$ cat src/rtl/traffic_light_monitor_pkg.sv
// Shared phase and fault encodings for the traffic light lamp monitor,
// plus small helpers for classifying phases and checking sequencing.
package traffic_light_monitor_pkg;

  typedef enum logic [2:0] {
    PH_ALL_RED = 3'd0,
    PH_NSG     = 3'd1,
    PH_NSY     = 3'd2,
    PH_EWG     = 3'd3,
    PH_EWY     = 3'd4,
    PH_INVALID = 3'd7
  } phase_e;

  typedef enum logic [2:0] {
    FC_NONE        = 3'd0,
    FC_CONFLICT    = 3'd1,
    FC_ILLEGAL_SEQ = 3'd2,
    FC_SHORT_GREEN = 3'd3,
    FC_YELLOW_TIME = 3'd4,
    FC_STUCK       = 3'd5
  } fault_e;

  localparam int COUNT_W = 8;

  function automatic logic is_green(input phase_e ph);
    return (ph == PH_NSG) || (ph == PH_EWG);
  endfunction

  function automatic logic is_yellow(input phase_e ph);
    return (ph == PH_NSY) || (ph == PH_EWY);
  endfunction

  // Normal rotation NSG->NSY->EWG->EWY->NSG; anything may drop to ALL_RED;
  // ALL_RED may only restart on a green.
  function automatic logic legal_step(input phase_e from_ph, input phase_e to_ph);
    logic ok;
    ok = 1'b0;
    if (to_ph == PH_ALL_RED) begin
      ok = 1'b1;
    end else begin
      case (from_ph)
        PH_NSG:     ok = (to_ph == PH_NSY);
        PH_NSY:     ok = (to_ph == PH_EWG);
        PH_EWG:     ok = (to_ph == PH_EWY);
        PH_EWY:     ok = (to_ph == PH_NSG);
        PH_ALL_RED: ok = (to_ph == PH_NSG) || (to_ph == PH_EWG);
        default:    ok = 1'b0;
      endcase
    end
    return ok;
  endfunction

endpackage

$ cat src/rtl/traffic_light_monitor_if.sv
// Lamp-side observation bus and fault reporting bus of the monitor.
// master = the environment (controller lamps + supervisor), slave = monitor.
interface traffic_light_monitor_if;
  import traffic_light_monitor_pkg::*;

  logic               tick;
  logic               emergency;
  logic               NS_G;
  logic               NS_Y;
  logic               EW_G;
  logic               EW_Y;
  logic               clear;
  logic [2:0]         phase;
  logic               fault;
  logic [2:0]         fault_code;
  logic [COUNT_W-1:0] fault_count;

  modport master (
    output tick, emergency, NS_G, NS_Y, EW_G, EW_Y, clear,
    input  phase, fault, fault_code, fault_count
  );

  modport slave (
    input  tick, emergency, NS_G, NS_Y, EW_G, EW_Y, clear,
    output phase, fault, fault_code, fault_count
  );

endinterface

$ cat src/rtl/traffic_phase_decode.sv
// Pure combinational decode of the four lamp drives into a phase code.
// Exactly one lamp lit (or none) is a valid phase; anything else is INVALID.
module traffic_phase_decode
  import traffic_light_monitor_pkg::*;
(
  input  logic   ns_g,
  input  logic   ns_y,
  input  logic   ew_g,
  input  logic   ew_y,
  output phase_e phase
);

  // Map the one-hot lamp pattern to a phase
  always_comb begin
    phase = PH_INVALID;
    case ({ns_g, ns_y, ew_g, ew_y})
      4'b0000: phase = PH_ALL_RED;
      4'b1000: phase = PH_NSG;
      4'b0100: phase = PH_NSY;
      4'b0010: phase = PH_EWG;
      4'b0001: phase = PH_EWY;
      default: phase = PH_INVALID;
    endcase
  end

endmodule

$ cat src/rtl/traffic_light_monitor.sv
// Passive safety monitor for the traffic light lamp outputs. Tracks the
// current phase, times it in ticks and raises sticky faults for lamp
// conflicts, illegal sequencing, short/long phases and stuck phases.
module traffic_light_monitor
  import traffic_light_monitor_pkg::*;
#(
  parameter int CNT_W      = 8,
  parameter int MIN_GREEN  = 5,
  parameter int MIN_YELLOW = 2,
  parameter int MAX_YELLOW = 3,
  parameter int MAX_PHASE  = 12
) (
  input logic                   clk,
  input logic                   reset,
  traffic_light_monitor_if.slave mon
);

  localparam logic [CNT_W-1:0]   CNT_MAX      = '1;
  localparam logic [CNT_W-1:0]   MIN_GREEN_C  = CNT_W'(MIN_GREEN);
  localparam logic [CNT_W-1:0]   MIN_YELLOW_C = CNT_W'(MIN_YELLOW);
  localparam logic [CNT_W-1:0]   MAX_YELLOW_C = CNT_W'(MAX_YELLOW);
  localparam logic [CNT_W-1:0]   MAX_PHASE_C  = CNT_W'(MAX_PHASE);
  localparam logic [COUNT_W-1:0] COUNT_MAX    = '1;

  function automatic logic [CNT_W-1:0] sat_inc_cnt(input logic [CNT_W-1:0] v);
    return (v == CNT_MAX) ? v : v + 1'b1;
  endfunction

  function automatic logic [COUNT_W-1:0] sat_inc_count(input logic [COUNT_W-1:0] v);
    return (v == COUNT_MAX) ? v : v + 1'b1;
  endfunction

  // ---- stage p0: combinational decode of the current lamp sample ----
  phase_e phase_p0;

  traffic_phase_decode u_decode (
    .ns_g  (mon.NS_G),
    .ns_y  (mon.NS_Y),
    .ew_g  (mon.EW_G),
    .ew_y  (mon.EW_Y),
    .phase (phase_p0)
  );

  // ---- stage p1: tracker, timer and fault state ----
  phase_e               phase_p1;
  phase_e               prev_p1;
  logic                 armed_p1;
  logic [CNT_W-1:0]     tick_cnt_p1;
  logic                 stuck_fired_p1;
  logic                 fault_p1;
  logic [2:0]           fault_code_p1;
  logic [COUNT_W-1:0]   fault_count_p1;

  logic                 change;
  logic                 conflict;
  logic                 illegal_seq;
  logic                 short_green;
  logic                 yellow_time;
  logic                 stuck;
  logic [CNT_W-1:0]     cnt_nxt;
  logic                 any_fault;
  fault_e               new_code;

  // Classify the current sample against the tracked phase and its timer
  always_comb begin
    change      = 1'b0;
    conflict    = 1'b0;
    illegal_seq = 1'b0;
    short_green = 1'b0;
    yellow_time = 1'b0;
    stuck       = 1'b0;
    cnt_nxt     = '0;
    if (phase_p0 == PH_INVALID) begin
      conflict = 1'b1;
    end else if (armed_p1) begin
      if (phase_p0 != prev_p1) begin
        change      = 1'b1;
        illegal_seq = !legal_step(prev_p1, phase_p0);
        // Dropping to ALL_RED is an emergency preempt: no timing checks
        if (phase_p0 != PH_ALL_RED) begin
          short_green = is_green(prev_p1) && (tick_cnt_p1 < MIN_GREEN_C);
          yellow_time = is_yellow(prev_p1) &&
                        ((tick_cnt_p1 < MIN_YELLOW_C) || (tick_cnt_p1 > MAX_YELLOW_C));
        end
      end else begin
        cnt_nxt = mon.tick ? sat_inc_cnt(tick_cnt_p1) : tick_cnt_p1;
        stuck   = (prev_p1 != PH_ALL_RED) && !mon.emergency && !stuck_fired_p1 &&
                  (cnt_nxt >= MAX_PHASE_C);
      end
    end
  end

  // Merge simultaneous violations into one event, highest priority code wins
  always_comb begin
    any_fault = conflict | illegal_seq | short_green | yellow_time | stuck;
    new_code  = FC_NONE;
    if (conflict)         new_code = FC_CONFLICT;
    else if (illegal_seq) new_code = FC_ILLEGAL_SEQ;
    else if (short_green) new_code = FC_SHORT_GREEN;
    else if (yellow_time) new_code = FC_YELLOW_TIME;
    else if (stuck)       new_code = FC_STUCK;
  end

  // Phase tracker, arming and per-phase tick timer
  always_ff @(posedge clk) begin
    if (reset) begin
      phase_p1       <= PH_INVALID;
      prev_p1        <= PH_ALL_RED;
      armed_p1       <= 1'b0;
      tick_cnt_p1    <= '0;
      stuck_fired_p1 <= 1'b0;
    end else begin
      phase_p1    <= phase_p0;
      tick_cnt_p1 <= cnt_nxt;
      if (phase_p0 == PH_INVALID) begin
        armed_p1       <= 1'b0;
        stuck_fired_p1 <= 1'b0;
      end else begin
        armed_p1 <= 1'b1;
        prev_p1  <= phase_p0;
        if (!armed_p1 || change) stuck_fired_p1 <= 1'b0;
        else if (stuck)          stuck_fired_p1 <= 1'b1;
      end
    end
  end

  // Sticky fault flag, first-fault code and saturating event counter
  always_ff @(posedge clk) begin
    if (reset) begin
      fault_p1       <= 1'b0;
      fault_code_p1  <= FC_NONE;
      fault_count_p1 <= '0;
    end else if (any_fault) begin
      fault_p1       <= 1'b1;
      fault_count_p1 <= sat_inc_count(fault_count_p1);
      // A clear in the same cycle makes this fault the new "first" one
      if (!fault_p1 || mon.clear) fault_code_p1 <= new_code;
    end else if (mon.clear) begin
      fault_p1      <= 1'b0;
      fault_code_p1 <= FC_NONE;
    end
  end

  assign mon.phase       = phase_p1;
  assign mon.fault       = fault_p1;
  assign mon.fault_code  = fault_code_p1;
  assign mon.fault_count = fault_count_p1;

endmodule

$ cat src/flat_wrapper.sv
// flat-port wrapper written by rule: the top's interface ports become plain ports
module traffic_light_monitor_flat import traffic_light_monitor_pkg::*;
#(
  parameter int CNT_W      = 8,
  parameter int MIN_GREEN  = 5,
  parameter int MIN_YELLOW = 2,
  parameter int MAX_YELLOW = 3,
  parameter int MAX_PHASE  = 12
)
  (clk, reset, mon_tick, mon_emergency, mon_NS_G, mon_NS_Y, mon_EW_G, mon_EW_Y, mon_clear, mon_phase, mon_fault, mon_fault_code, mon_fault_count);
  traffic_light_monitor_if mon_i ();
  input logic clk;
  input logic reset;
  input wire logic [$bits(mon_i.tick)-1:0] mon_tick;
  input wire logic [$bits(mon_i.emergency)-1:0] mon_emergency;
  input wire logic [$bits(mon_i.NS_G)-1:0] mon_NS_G;
  input wire logic [$bits(mon_i.NS_Y)-1:0] mon_NS_Y;
  input wire logic [$bits(mon_i.EW_G)-1:0] mon_EW_G;
  input wire logic [$bits(mon_i.EW_Y)-1:0] mon_EW_Y;
  input wire logic [$bits(mon_i.clear)-1:0] mon_clear;
  output wire logic [$bits(mon_i.phase)-1:0] mon_phase;
  output wire logic [$bits(mon_i.fault)-1:0] mon_fault;
  output wire logic [$bits(mon_i.fault_code)-1:0] mon_fault_code;
  output wire logic [$bits(mon_i.fault_count)-1:0] mon_fault_count;
  assign mon_i.tick = mon_tick;
  assign mon_i.emergency = mon_emergency;
  assign mon_i.NS_G = mon_NS_G;
  assign mon_i.NS_Y = mon_NS_Y;
  assign mon_i.EW_G = mon_EW_G;
  assign mon_i.EW_Y = mon_EW_Y;
  assign mon_i.clear = mon_clear;
  assign mon_phase = mon_i.phase;
  assign mon_fault = mon_i.fault;
  assign mon_fault_code = mon_i.fault_code;
  assign mon_fault_count = mon_i.fault_count;
  traffic_light_monitor #(.CNT_W(CNT_W), .MIN_GREEN(MIN_GREEN), .MIN_YELLOW(MIN_YELLOW), .MAX_YELLOW(MAX_YELLOW), .MAX_PHASE(MAX_PHASE)) u_core (.clk(clk), .reset(reset), .mon(mon_i));
endmodule
$ cat config.mk
export PLATFORM = ihp-sg13g2
export DESIGN_NAME = traffic_light_monitor_flat
export DESIGN_NICKNAME = d
export VERILOG_FILES = /design/src/rtl/traffic_light_monitor_pkg.sv /design/src/rtl/traffic_light_monitor_if.sv /design/src/rtl/traffic_phase_decode.sv /design/src/rtl/traffic_light_monitor.sv /design/src/flat_wrapper.sv
export SDC_FILE = /design/constraint.sdc
export NUM_CORES = 1
export LEC_CHECK = 0
export ABC_AREA = 0
export BUFFER_PORTS_ARGS = -buffer_cell sg13g2_buf_4
export CORE_MARGIN = 20
export CORE_UTILIZATION = 30
export DETAILED_ROUTE_END_ITERATION = 10
export PLACE_DENSITY_LB_ADDON = 0.1
export SYNTH_ARGS = -nofsm -noshare
export SYNTH_HDL_FRONTEND = slang
export SYNTH_SLANG_ARGS = --single-unit
$ cat constraint.sdc
create_clock -name clk -period 2.9 [get_ports clk]
set_input_delay 0.145 -clock clk [delete_from_list [all_inputs] [get_ports clk]]
set_output_delay 0.145 -clock clk [all_outputs]
set_load 0.01 [all_outputs]
==> metrics.md, run 1 <==
| Metric | Value |
|---|---|
| Leading area contributor after synthesis | dfrbpq_1 |
| Routed Antenna Nets | 0 |
| Final period util | 0.6081 |
| Worst-Margin Slew | 0.3878 ns |
| CTS tree | done |
| Synth Instances | 233 |
| Element type at the critical path end | flip-flop |
| Via count | 1645 |
| CP delay by family, top | compound AO/OA/AOI/OAI gates |
| GR Overflow Total | 0 |
| Final TNS setup | 0 ns |
| Post-route DRC | 0 |
| Port bufs | 23 |
| Die Height | 145.5 µm |
| Later-pin clock latency in the skew report | 0.20 ns |
| Clk sinks | 28 |
| Netlist Area Pre-Place | 3338 µm² |
| Row count | 27 |
| Kind of critical path | reg -> reg |
| Vias in the first global route | 1746 |
| Chip Width | 145.5 µm |
| Final Max Slew Viols | 0 |
| Max cap viols | 0 |
| Layout area overhead | 17.50% |
| Total power | 766.5 µW |
| Max-fanout violation count | 0 |
| Layout fillers | 724 |
| Hold crit path type | in -> reg |
| # diodes | 0 |
| Outcome | complete, no violations |
| Synth unique cells | 28 |
| P_leak | 433.0 nW |
| Max_slew headroom | 0.8454 |
| Initial antenna violation count | 0 |
| Clk slew on worst S/H paths | 0.06 ns |
| Initial drt markers | 64 |
| Root buffer cell | buf_4 |
| CP max stage cell | or4_1 |
| N_taps | 0 |
| CTS Buffer Depth | 2 |
| Post-route minimum period | 1.763 ns |
| Core area | 10730 µm² |
| Die area | 21170 µm² |
| IO Pins | 24 |
| Worst-path maximum fanout | 7 |
| Synthesized area per cell | 14.33 µm² |
| DR pass1 iterations | 4 |
| CTS Buf Count | 5 |
| Startpoint types | flip-flop |
| H-tree depth | 2 |
| RSZ-0062 raised after global routing | false |
| DR vias/cell | 5.692 |
| Crit path DAT | 1.84 ns |
| Final setup violation count | 0 |
| Routed WL | 5.968 mm |
| Post-synthesis sequential area ratio | 0.4109 |
| Setup bufs post-CTS | 0 |
| Largest net degree at the start of global routing | 9 |
| FMAX | 567.1 MHz |
| Cells along the critical path | or4_1 > or3_1 > mux2_1 > a221oi_1 > a21oi_1 > a221oi_1 > mux2_1 |
| Power density over the cells | 195.4 nW/µm² |
| GP Congestion | 0.4661 |
| Share of layout cells above drive strength 1 | 0.09689 |
| DP Wirelength | 4.719 mm |
| Synth warnings | 1 |
| Critical Path RT | 2.98 ns |
| Buf/Inv on CP | 0 |
| PostCTS Resize Cnt | 0 |
| Maximum vdd drop | 2.189 mV |
| Synth Register Bits | 28 |
| Hold Buf Count CTS | 0 |
| Max incr delay on CP | 0.27 ns |
| NumNets Final | 300 |
| Largest cells by area after synthesis | dfrbpq_1, a21oi_1, nor2_1 |
| Top-area cell type share of the netlist area | 0.4109 |
| Wire per inst | 20.65 µm |
| First-pass GRT wire length | 9.842 mm |
| Final hold vios | 0 |
| GRT Total Usage | 0.04009 |
| Initial cell density of the core | 0.3112 |
| Setup Skew | 0.009425 ns |
## layout by cell type, fill, tap and decap left out, types with 4 or more instances in the layout
cell       n
mux2_1     8
tiehi     28
buf_4     28
nand2_1   12
dfrbpq_1  28
nor2_1    25
inv_1     16
a21oi_1   23
a221oi_1   7
and2_1     8
nand3_1    9
a21o_1     7
nand2b_1   4
nor2b_1   11
o21ai_1   14
and3_1     6
nor3_1    17
or2_1      4
buf_1     13
nand4_1    4
## where the power goes
part	switching, mW	internal, mW
clock network	0.0815	0.0640
logic	0.0457	0.0380
registers	0.00731	0.530
## synth_stat cells
master / n
nor2b_1: 11
nand3_1: 9
inv_1: 16
and3_1: 6
or3_1: 3
dfrbpq_1: 28
and2_1: 8
nor3_1: 17
a221oi_1: 7
mux2_1: 8
buf_2: 5
nor4_1: 2
xnor2_1: 3
nand2_1: 12
nand2b_1: 4
tiehi: 1
or4_1: 1
a22oi_1: 3
nor2_1: 25
buf_8: 1
and4_1: 3
a21o_1: 7
or2_1: 4
o21ai_1: 14
buf_1: 6
a21oi_1: 23
nand3b_1: 2
nand4_1: 4
## final timing paths
kind	startpoint	to	slack (ns)	depth (start not counted)
max	u_core.tick_cnt_p1[4]$_SDFF_PP0_	u_core.mon.fault_code[1]$_SDFFE_PP0P_	1.14	7
min reg2reg	u_core.mon.fault_code[2]$_SDFFE_PP0P_	u_core.mon.fault_code[2]$_SDFFE_PP0P_	0.31	2
min	reset	u_core.armed_p1$_SDFF_PP0_	0.11	2
max reg2reg	u_core.tick_cnt_p1[4]$_SDFF_PP0_	u_core.mon.fault_code[1]$_SDFFE_PP0P_	1.14	7
## cell type report
class	instances	area, µm²	share of cell area
timing repair buffer	36	428.2	0.1092
inverter	16	87.09	0.02220
multi-input combinational	176	1760	0.4487
sequential	28	1372	0.3497
tie	28	203.2	0.05180
clock buffer	5	72.58	0.01850
## registers in the layout, summed over array words and instances, names as in the netlist
| signal | flops |
|---|---|
| u_core.stuck_fired_p1 | 1 |
| u_core.tick_cnt_p1 | 8 |
| u_core.armed_p1 | 1 |
| u_core.mon.phase | 3 |
| u_core.mon.fault_count | 8 |
| u_core.prev_p1 | 3 |
| u_core.mon.fault | 1 |
| u_core.mon.fault_code | 3 |
## metrics by stage
| step | utilization | hold WS [ns] | instance area, µm² | std cells | setup WS, ns |
|---|---|---|---|---|---|
| floorplan | - | 0.2558 | 3534 | 260 | 1.360 |
| global placement | 0.3589 | 0.3088 | 3850 | 284 | 1.104 |
| detailed placement | 0.3589 | 0.2996 | 3850 | 284 | 1.041 |
| CTS | 0.3656 | 0.1034 | 3923 | 289 | 1.108 |
| global route | 0.3656 | 0.1014 | 3923 | 289 | 0.9896 |
| finish | 0.3656 | 0.1130 | 3923 | 289 | 1.137 |
## cells by family after synthesis
group                  after synthesis  share of synthesized area
other                                1                   0.002174
multiplexers                         8                    0.04348
flip-flops                          28                     0.4109
AO/OA/AOI/OAI                       54                     0.1674
AND/OR/NAND/NOR                    111                     0.3033
buffers and inverters               28                    0.05978
XOR/XNOR                             3                    0.01304
## routing by layer
layer | vias to the layer above | wire length (µm) | global-route usage
Metal1 | 923 | - | -
Metal4 | 0 | 38 | 0
Metal3 | 8 | 2718 | 0.06863
Metal5 | - | 0 | 0
Metal2 | 714 | 3211 | 0.09474
Note: power is estimated with default switching activity, not from simulation.
==> run 2: changes to the inputs <==
Clock period 2.9 ns to 1.7 ns, I/O delays scaled along.
==> run 2 against run 1 <==
Against the previous run: global-route usage is 0.12 points higher; worst hold slack worse by 0.065 ns; final cell count is 3.8% higher; sequential share of layout area is 0.70 points lower; power is 71% higher; die area stayed put; clock skew is 0.0048 ns lower; register-to-register slack worse by 1.0 ns; critical path depth is 1 higher; maximum frequency is 12% higher; first-iteration DRC count is 67% lower; critical endpoint is now u_core.mon.fault_count[6]$_SDFFE_PP0P_; largest cell class unchanged.
==> metrics.md, run 2 (same netlist as run 1, synthesis figures left out) <==
| Metric | Value |
|---|---|
| Later-pin clock latency in the skew report | 0.20 ns (about the same) |
| Cells along the critical path | or4_1 > or3_1 > mux2_1 > a221oi_1 > a221oi_1 > buf_1 > o21ai_1 > a221oi_1 |
| Pre-CTS setup slack | 0.1098 ns (-0.9313 ns) |
| Clk sinks | 28 (unchanged) |
| Seq pwr share | 0.698 (-0.003) |
| Final Max Slew Viols | 0 (unchanged) |
| Initial drt markers | 21 (-67%) |
| H-tree depth | 2 (unchanged) |
| CTS Buffer Depth | 2 (unchanged) |
| Worst-Margin Slew | 0.2475 ns (-0.1403 ns) |
| Die area | 21170 µm² (unchanged) |
| Largest net degree at the start of global routing | 9 (unchanged) |
| Row count | 27 (unchanged) |
| CP dominant cell by count | a221oi_1 |
| Post-route DRC | 0 (unchanged) |
| R2R Path End | u_core.mon.fault_count[6]$_SDFFE_PP0P_ |
| DP Wirelength | 4.848 mm (+2.7%) |
| Reg-to-reg slack, setup | 0.13 ns (-1.01 ns) |
| Outcome | complete, no violations |
| WHS | 0.04804 ns (-0.06498 ns) |
| Hold_sp | reset |
| Register area | 1374 µm² (+0.13%) |
| Total power | 1.314 mW (+71%) |
| Combinational Power Share | 0.111 (+0.002) |
| Initial cell density of the core | 0.3112 (unchanged) |
| Worst-path maximum fanout | 5 (-2) |
| RSZ-0062 raised after global routing | false |
| Final period util | 0.9263 (+0.3182) |
| Max-fanout violation count | 0 (unchanged) |
| IO Pins | 24 (unchanged) |
| GRT Total Usage | 0.04127 (+0.001174) |
| # diodes | 0 (unchanged) |
| CTS Buf Count | 5 (unchanged) |
| Element type at the critical path end | flip-flop |
| Initial antenna violation count | 0 (unchanged) |
| Reg2Reg Depth | 8 (+1) |
| First-pass GRT wire length | 10.20 mm (+3.6%) |
| Sw Ratio | 0.1774 (+0.001930) |
| GR Overflow Total | 0 (unchanged) |
| Layout fillers | 720 (-0.55%) |
| CP delay by family, top | compound AO/OA/AOI/OAI gates |
| Final setup violation count | 0 (unchanged) |
| Final TNS setup | 0 ns (unchanged) |
| Crit path DAT | 1.64 ns (-0.20 ns) |
| Kind of critical path | reg -> reg |
| Switch Pwr | 233.1 µW (+73%) |
| DR pass1 iterations | 4 (unchanged) |
| Port bufs | 23 (unchanged) |
| NumNets Final | 311 (+3.7%) |
| Share of layout cells above drive strength 1 | 0.1033 (+0.006448) |
| Setup WS post-layout | 0.1253 ns (-1.011 ns) |
| Startpoint types | flip-flop |
| CP max stage cell | a221oi_1 |
| Critical Path RT | 1.77 ns (-1.21 ns) |
| Power density over the cells | 327.9 nW/µm² (+68%) |
| Die Height | 145.5 µm (unchanged) |
| CTS tree | done |
| Max_slew headroom | 0.9013 (+0.05595) |
| Buf/Inv on CP | 1 (+1) |
| Max incr delay on CP | 0.26 ns (about the same) |
| Chip Width | 145.5 µm (unchanged) |
| Non-Filler Instances | 300 (+3.8%) |
| Area of the multi-input gates | 1760 µm² (unchanged) |
| Hold Buf Count CTS | 0 (unchanged) |
| Routed Antenna Nets | 0 (unchanged) |
| Leading cell types in the layout, fill and taps excluded | buf_4, tiehi, dfrbpq_1, nor2_1, a21oi_1 |
| R2r startpoint | u_core.tick_cnt_p1[6]$_SDFF_PP0_ |
| Post-route minimum period | 1.575 ns (-0.1888 ns) |
| Worst hold endpoint | u_core.armed_p1$_SDFF_PP0_ |
| P_leak | 430.1 nW (-0.67%) |
| DP Cell Count | 294 (+3.5%) |
| Final hold vios | 0 (unchanged) |
| Layout area overhead | 20.05% |
| Via count | 1708 (+3.8%) |
| Hold Path Depth | 2 (unchanged) |
| Int Power | 1.081 mW (+71%) |
| FMAX | 635.0 MHz (+12%) |
| DR vias/cell | 5.693 (about the same) |
| Maximum vdd drop | 2.422 mV (+11%) |
| Setup Skew | 0.004664 ns (-0.004761 ns) |
| Root buffer cell | buf_4 |
| Vias in the first global route | 1791 (+2.6%) |
| GP Congestion | 0.4665 (about the same) |
| N_taps | 0 (unchanged) |
| Core area | 10730 µm² (unchanged) |
| Clk slew on worst S/H paths | 0.05 ns (about the same) |
| Routed WL | 6.111 mm (+2.4%) |
| Hold crit path type | in -> reg |
| Max cap viols | 0 (unchanged) |
| Wire per inst | 20.37 µm (-1.4%) |
| Clock share of power | 0.192 (+0.002) |
[run 2: cell count changes in the layout (fill, tap and decap cells not counted), sizes merged]
cell / before / now
buf: 41 / 52
[run 2: how the worst max path moves through the flow]
stage	slack, ns	depth (start not counted)	end	start
after floorplan	0.16	7	u_core.mon.fault_code[1]$_SDFFE_PP0P_	u_core.tick_cnt_p1[4]$_SDFF_PP0_
after global placement	0.12	7	u_core.mon.fault_code[1]$_SDFFE_PP0P_	u_core.tick_cnt_p1[6]$_SDFF_PP0_
after detailed placement	0.11	7	u_core.mon.fault_code[1]$_SDFFE_PP0P_	u_core.tick_cnt_p1[6]$_SDFF_PP0_
after CTS	0.1	7	u_core.mon.fault_code[1]$_SDFFE_PP0P_	u_core.tick_cnt_p1[6]$_SDFF_PP0_
after global routing	0.005	8	u_core.mon.fault_count[6]$_SDFFE_PP0P_	u_core.tick_cnt_p1[6]$_SDFF_PP0_
final	0.13	8	u_core.mon.fault_count[6]$_SDFFE_PP0P_	u_core.tick_cnt_p1[6]$_SDFF_PP0_
[run 2: worst reg2reg max path: cells and delay by family (launching register included)]
kind	cells	stage delay [ns]
simple gates	2	0.37
buf+inv	1	0.16
mux	1	0.16
compound gates	4	0.54
flops	1	0.22
[run 2: per-layer routing]
layer / wire length, µm / GRT usage / vias to the layer above
Metal1: - / - / 947
Metal4: 51 / 0 / 0
Metal2: 3227 / 0.1039 / 748
Metal5: 0 / 0 / -
Metal3: 2833 / 0.06583 / 13
[run 2: power groups by stage]
stage	combinational (mW)	sequential, mW	clock, mW
3_3_place_gp	0.144	0.930	0
5_1_grt	0.162	0.917	0.290
3_5_place_dp	0.144	0.930	0
2_1_floorplan	0.0920	0.927	0
6_report	0.145	0.917	0.252
4_1_cts	0.145	0.916	0.265
[run 2: area by class of cell]
| class | instances | area share |
|---|---|---|
| Clock buffer | 5 | 0.01811 |
| Inverter | 16 | 0.02173 |
| Multi-Input combinational cell | 176 | 0.4391 |
| Sequential cell | 28 | 0.3427 |
| Tie cell | 28 | 0.05070 |
| Timing Repair Buffer | 47 | 0.1277 |
[run 2: metrics by stage]
step           utilization  instance area, µm²
4_1_cts             0.3726                3997
2_1_floorplan            -                3534
3_3_place_gp        0.3658                3925
5_1_grt             0.3736                4008
3_5_place_dp        0.3658                3925
6_report            0.3736                4008
[run 2: timing repair]
action,CTS,global route
endpoints found under the setup margin,0,2
setup buffers,0,1
resized for setup,0,1
==> run 3: changes to the inputs <==
Settings changed: MAX_ROUTING_LAYER set to Metal4.
==> run 3 against run 2 <==
Against the previous run: worst hold slack hardly changed; design area stayed put; clock power hardly changed; critical path type unchanged; highest routed layer unchanged; largest cell class unchanged.
==> metrics.md, run 3 (same netlist as run 1, synthesis figures left out) <==
| Metric | Value |
|---|---|
| Wire per inst | 20.30 µm (-0.33%) |
| Critical Path RT | 1.77 ns (about the same) |
| Initial antenna violation count | 0 (unchanged) |
| Via count | 1715 (+0.41%) |
| Routed Antenna Nets | 0 (unchanged) |
| DR pass1 iterations | 4 (unchanged) |
| Layout area overhead | 20.05% (unchanged) |
| Worst-Margin Slew | 0.2481 ns (+0.0005906 ns) |
| # diodes | 0 (unchanged) |
| Leading cell types in the layout, fill and taps excluded | buf_4, tiehi, dfrbpq_1, nor2_1, a21oi_1 |
| Max_slew headroom | 0.9011 (about the same) |
| Initial drt markers | 21 (unchanged) |
| CTS Buffer Depth | 2 (unchanged) |
| Die Height | 145.5 µm (unchanged) |
| Max-fanout violation count | 0 (unchanged) |
| First-pass GRT wire length | 10.21 mm (+0.14%) |
| Seq pwr share | 0.698 (about the same) |
| Clk sinks | 28 (unchanged) |
| CP Launch Point | u_core.tick_cnt_p1[6]$_SDFF_PP0_ |
| GP Congestion | 0.5713 (+22%) |
| Die area | 21170 µm² (unchanged) |
| GRT Total Usage | 0.05747 (+0.01620) |
| Port bufs | 23 (unchanged) |
| Power density over the cells | 327.8 nW/µm² (about the same) |
| NumNets Final | 311 (unchanged) |
| End of the critical path | u_core.mon.fault_count[6]$_SDFFE_PP0P_ |
| Pre-CTS setup slack | 0.1098 ns (unchanged) |
| Post-route DRC | 0 (unchanged) |
| Sw Ratio | 0.1771 (-0.0002461) |
| Kind of critical path | reg -> reg |
| Setup WS post-layout | 0.1195 ns (-0.005744 ns) |
| Int Power | 1.081 mW (about the same) |
| Startpoint types | flip-flop |
| Final setup violation count | 0 (unchanged) |
| Routed WL | 6.091 mm (-0.33%) |
| Chip Width | 145.5 µm (unchanged) |
| Initial cell density of the core | 0.3112 (unchanged) |
| Reg2Reg Depth | 8 (unchanged) |
| Non-Filler Instances | 300 (unchanged) |
| Setup Skew | 0.004694 ns (+0.00002931 ns) |
| Later-pin clock latency in the skew report | 0.20 ns (about the same) |
| Post-route minimum period | 1.580 ns (+0.005744 ns) |
| Root buffer cell | buf_4 |
| R2r startpoint | u_core.tick_cnt_p1[6]$_SDFF_PP0_ |
| Row count | 27 (unchanged) |
| Total power | 1.314 mW (about the same) |
| P_leak | 430.1 nW (unchanged) |
| Worst-path maximum fanout | 5 (unchanged) |
| DP Wirelength | 4.848 mm (unchanged) |
| H-tree depth | 2 (unchanged) |
| CTS tree | done |
| Switch Pwr | 232.8 µW (-0.17%) |
| Hold Buf Count CTS | 0 (unchanged) |
| Reg-to-reg slack, setup | 0.12 ns (about the same) |
| Max cap viols | 0 (unchanged) |
| Share of layout cells above drive strength 1 | 0.1033 (unchanged) |
| DR vias/cell | 5.717 (+0.41%) |
| CTS Buf Count | 5 (unchanged) |
| FMAX | 632.7 MHz (-0.36%) |
| RSZ-0062 raised after global routing | false |
| Core area | 10730 µm² (unchanged) |
| Combinational Power Share | 0.111 (about the same) |
| Final period util | 0.9297 (+0.003379) |
| Final TNS setup | 0 ns (unchanged) |
| Vias in the first global route | 1801 (+0.56%) |
| GR Overflow Total | 0 (unchanged) |
| R2R Path End | u_core.mon.fault_count[6]$_SDFFE_PP0P_ |
| N_taps | 0 (unchanged) |
| Outcome | complete, no violations |
| Largest net degree at the start of global routing | 9 (unchanged) |
| DP Cell Count | 294 (unchanged) |
| IO Pins | 24 (unchanged) |
| Hold Path Depth | 2 (unchanged) |
| Maximum vdd drop | 2.418 mV (-0.13%) |
| Clock share of power | 0.192 (about the same) |
| Clk slew on worst S/H paths | 0.05 ns (about the same) |
| Final hold vios | 0 (unchanged) |
| Hold crit path type | in -> reg |
| Crit path DAT | 1.65 ns (about the same) |
| Element type at the critical path end | flip-flop |
| Final Max Slew Viols | 0 (unchanged) |
[run 3: cell counts in the layout (fill, tap and decap cells not counted)]
No cell type changed its count.
[run 3: worst max-delay path, cell delays in order (launching register included)]
cell and delay [ns]:
dfrbpq_1 0.22, or4_1 0.21, or3_1 0.16, mux2_1 0.16, a221oi_1 0.10, a221oi_1 0.26, buf_1 0.16, o21ai_1 0.07
a221oi_1 0.11
[run 3: worst min-delay path by stage]
stage | startpoint | to | slack, ns
6_report | reset | u_core.armed_p1$_SDFF_PP0_ | 0.05
4_1_cts | reset | u_core.armed_p1$_SDFF_PP0_ | 0.04
3_5_place_dp | reset | u_core.armed_p1$_SDFF_PP0_ | 0.26
5_1_grt | reset | u_core.armed_p1$_SDFF_PP0_ | 0.04
2_1_floorplan | mon_tick | u_core.tick_cnt_p1[0]$_SDFF_PP0_ | 0.20
3_3_place_gp | reset | u_core.armed_p1$_SDFF_PP0_ | 0.25
[run 3: final cells by class]
class,instances,area [µm²]
Clock buffer,5,72.58
Timing Repair Buffer,47,511.7
Multi-Input combinational cell,176,1760
Fill cell,720,6721
Inverter,16,87.09
Sequential cell,28,1374
Tie cell,28,203.2
[run 3: power by group through the flow]
stage	registers [mW]	logic, mW	clock network, mW
final	0.917	0.145	0.252
after global routing	0.917	0.162	0.290
after CTS	0.916	0.145	0.265
after detailed placement	0.930	0.144	0
after global placement	0.930	0.144	0
after floorplan	0.927	0.0920	0
[run 3: stage by stage]
step | hold WS, ns | cell area [µm²] | utilization
finish | 0.04772 | 4008 | 0.3736
global route | 0.03696 | 4008 | 0.3736
CTS | 0.04251 | 3997 | 0.3726
floorplan | 0.1958 | 3534 | -
global placement | 0.2550 | 3925 | 0.3658
detailed placement | 0.2623 | 3925 | 0.3658
[run 3: timing repair]
action	4_1_cts	5_1_grt
setup buffers	0	1
resized for setup	0	1
setup endpoints to repair	0	2
[run 3: per-layer routing]
metal	share of wire	track usage	routed length, µm
Metal4	0.0097	0	59
Metal3	0.46	0.06583	2816
Metal5	0	-	0
Metal2	0.53	0.1039	3215
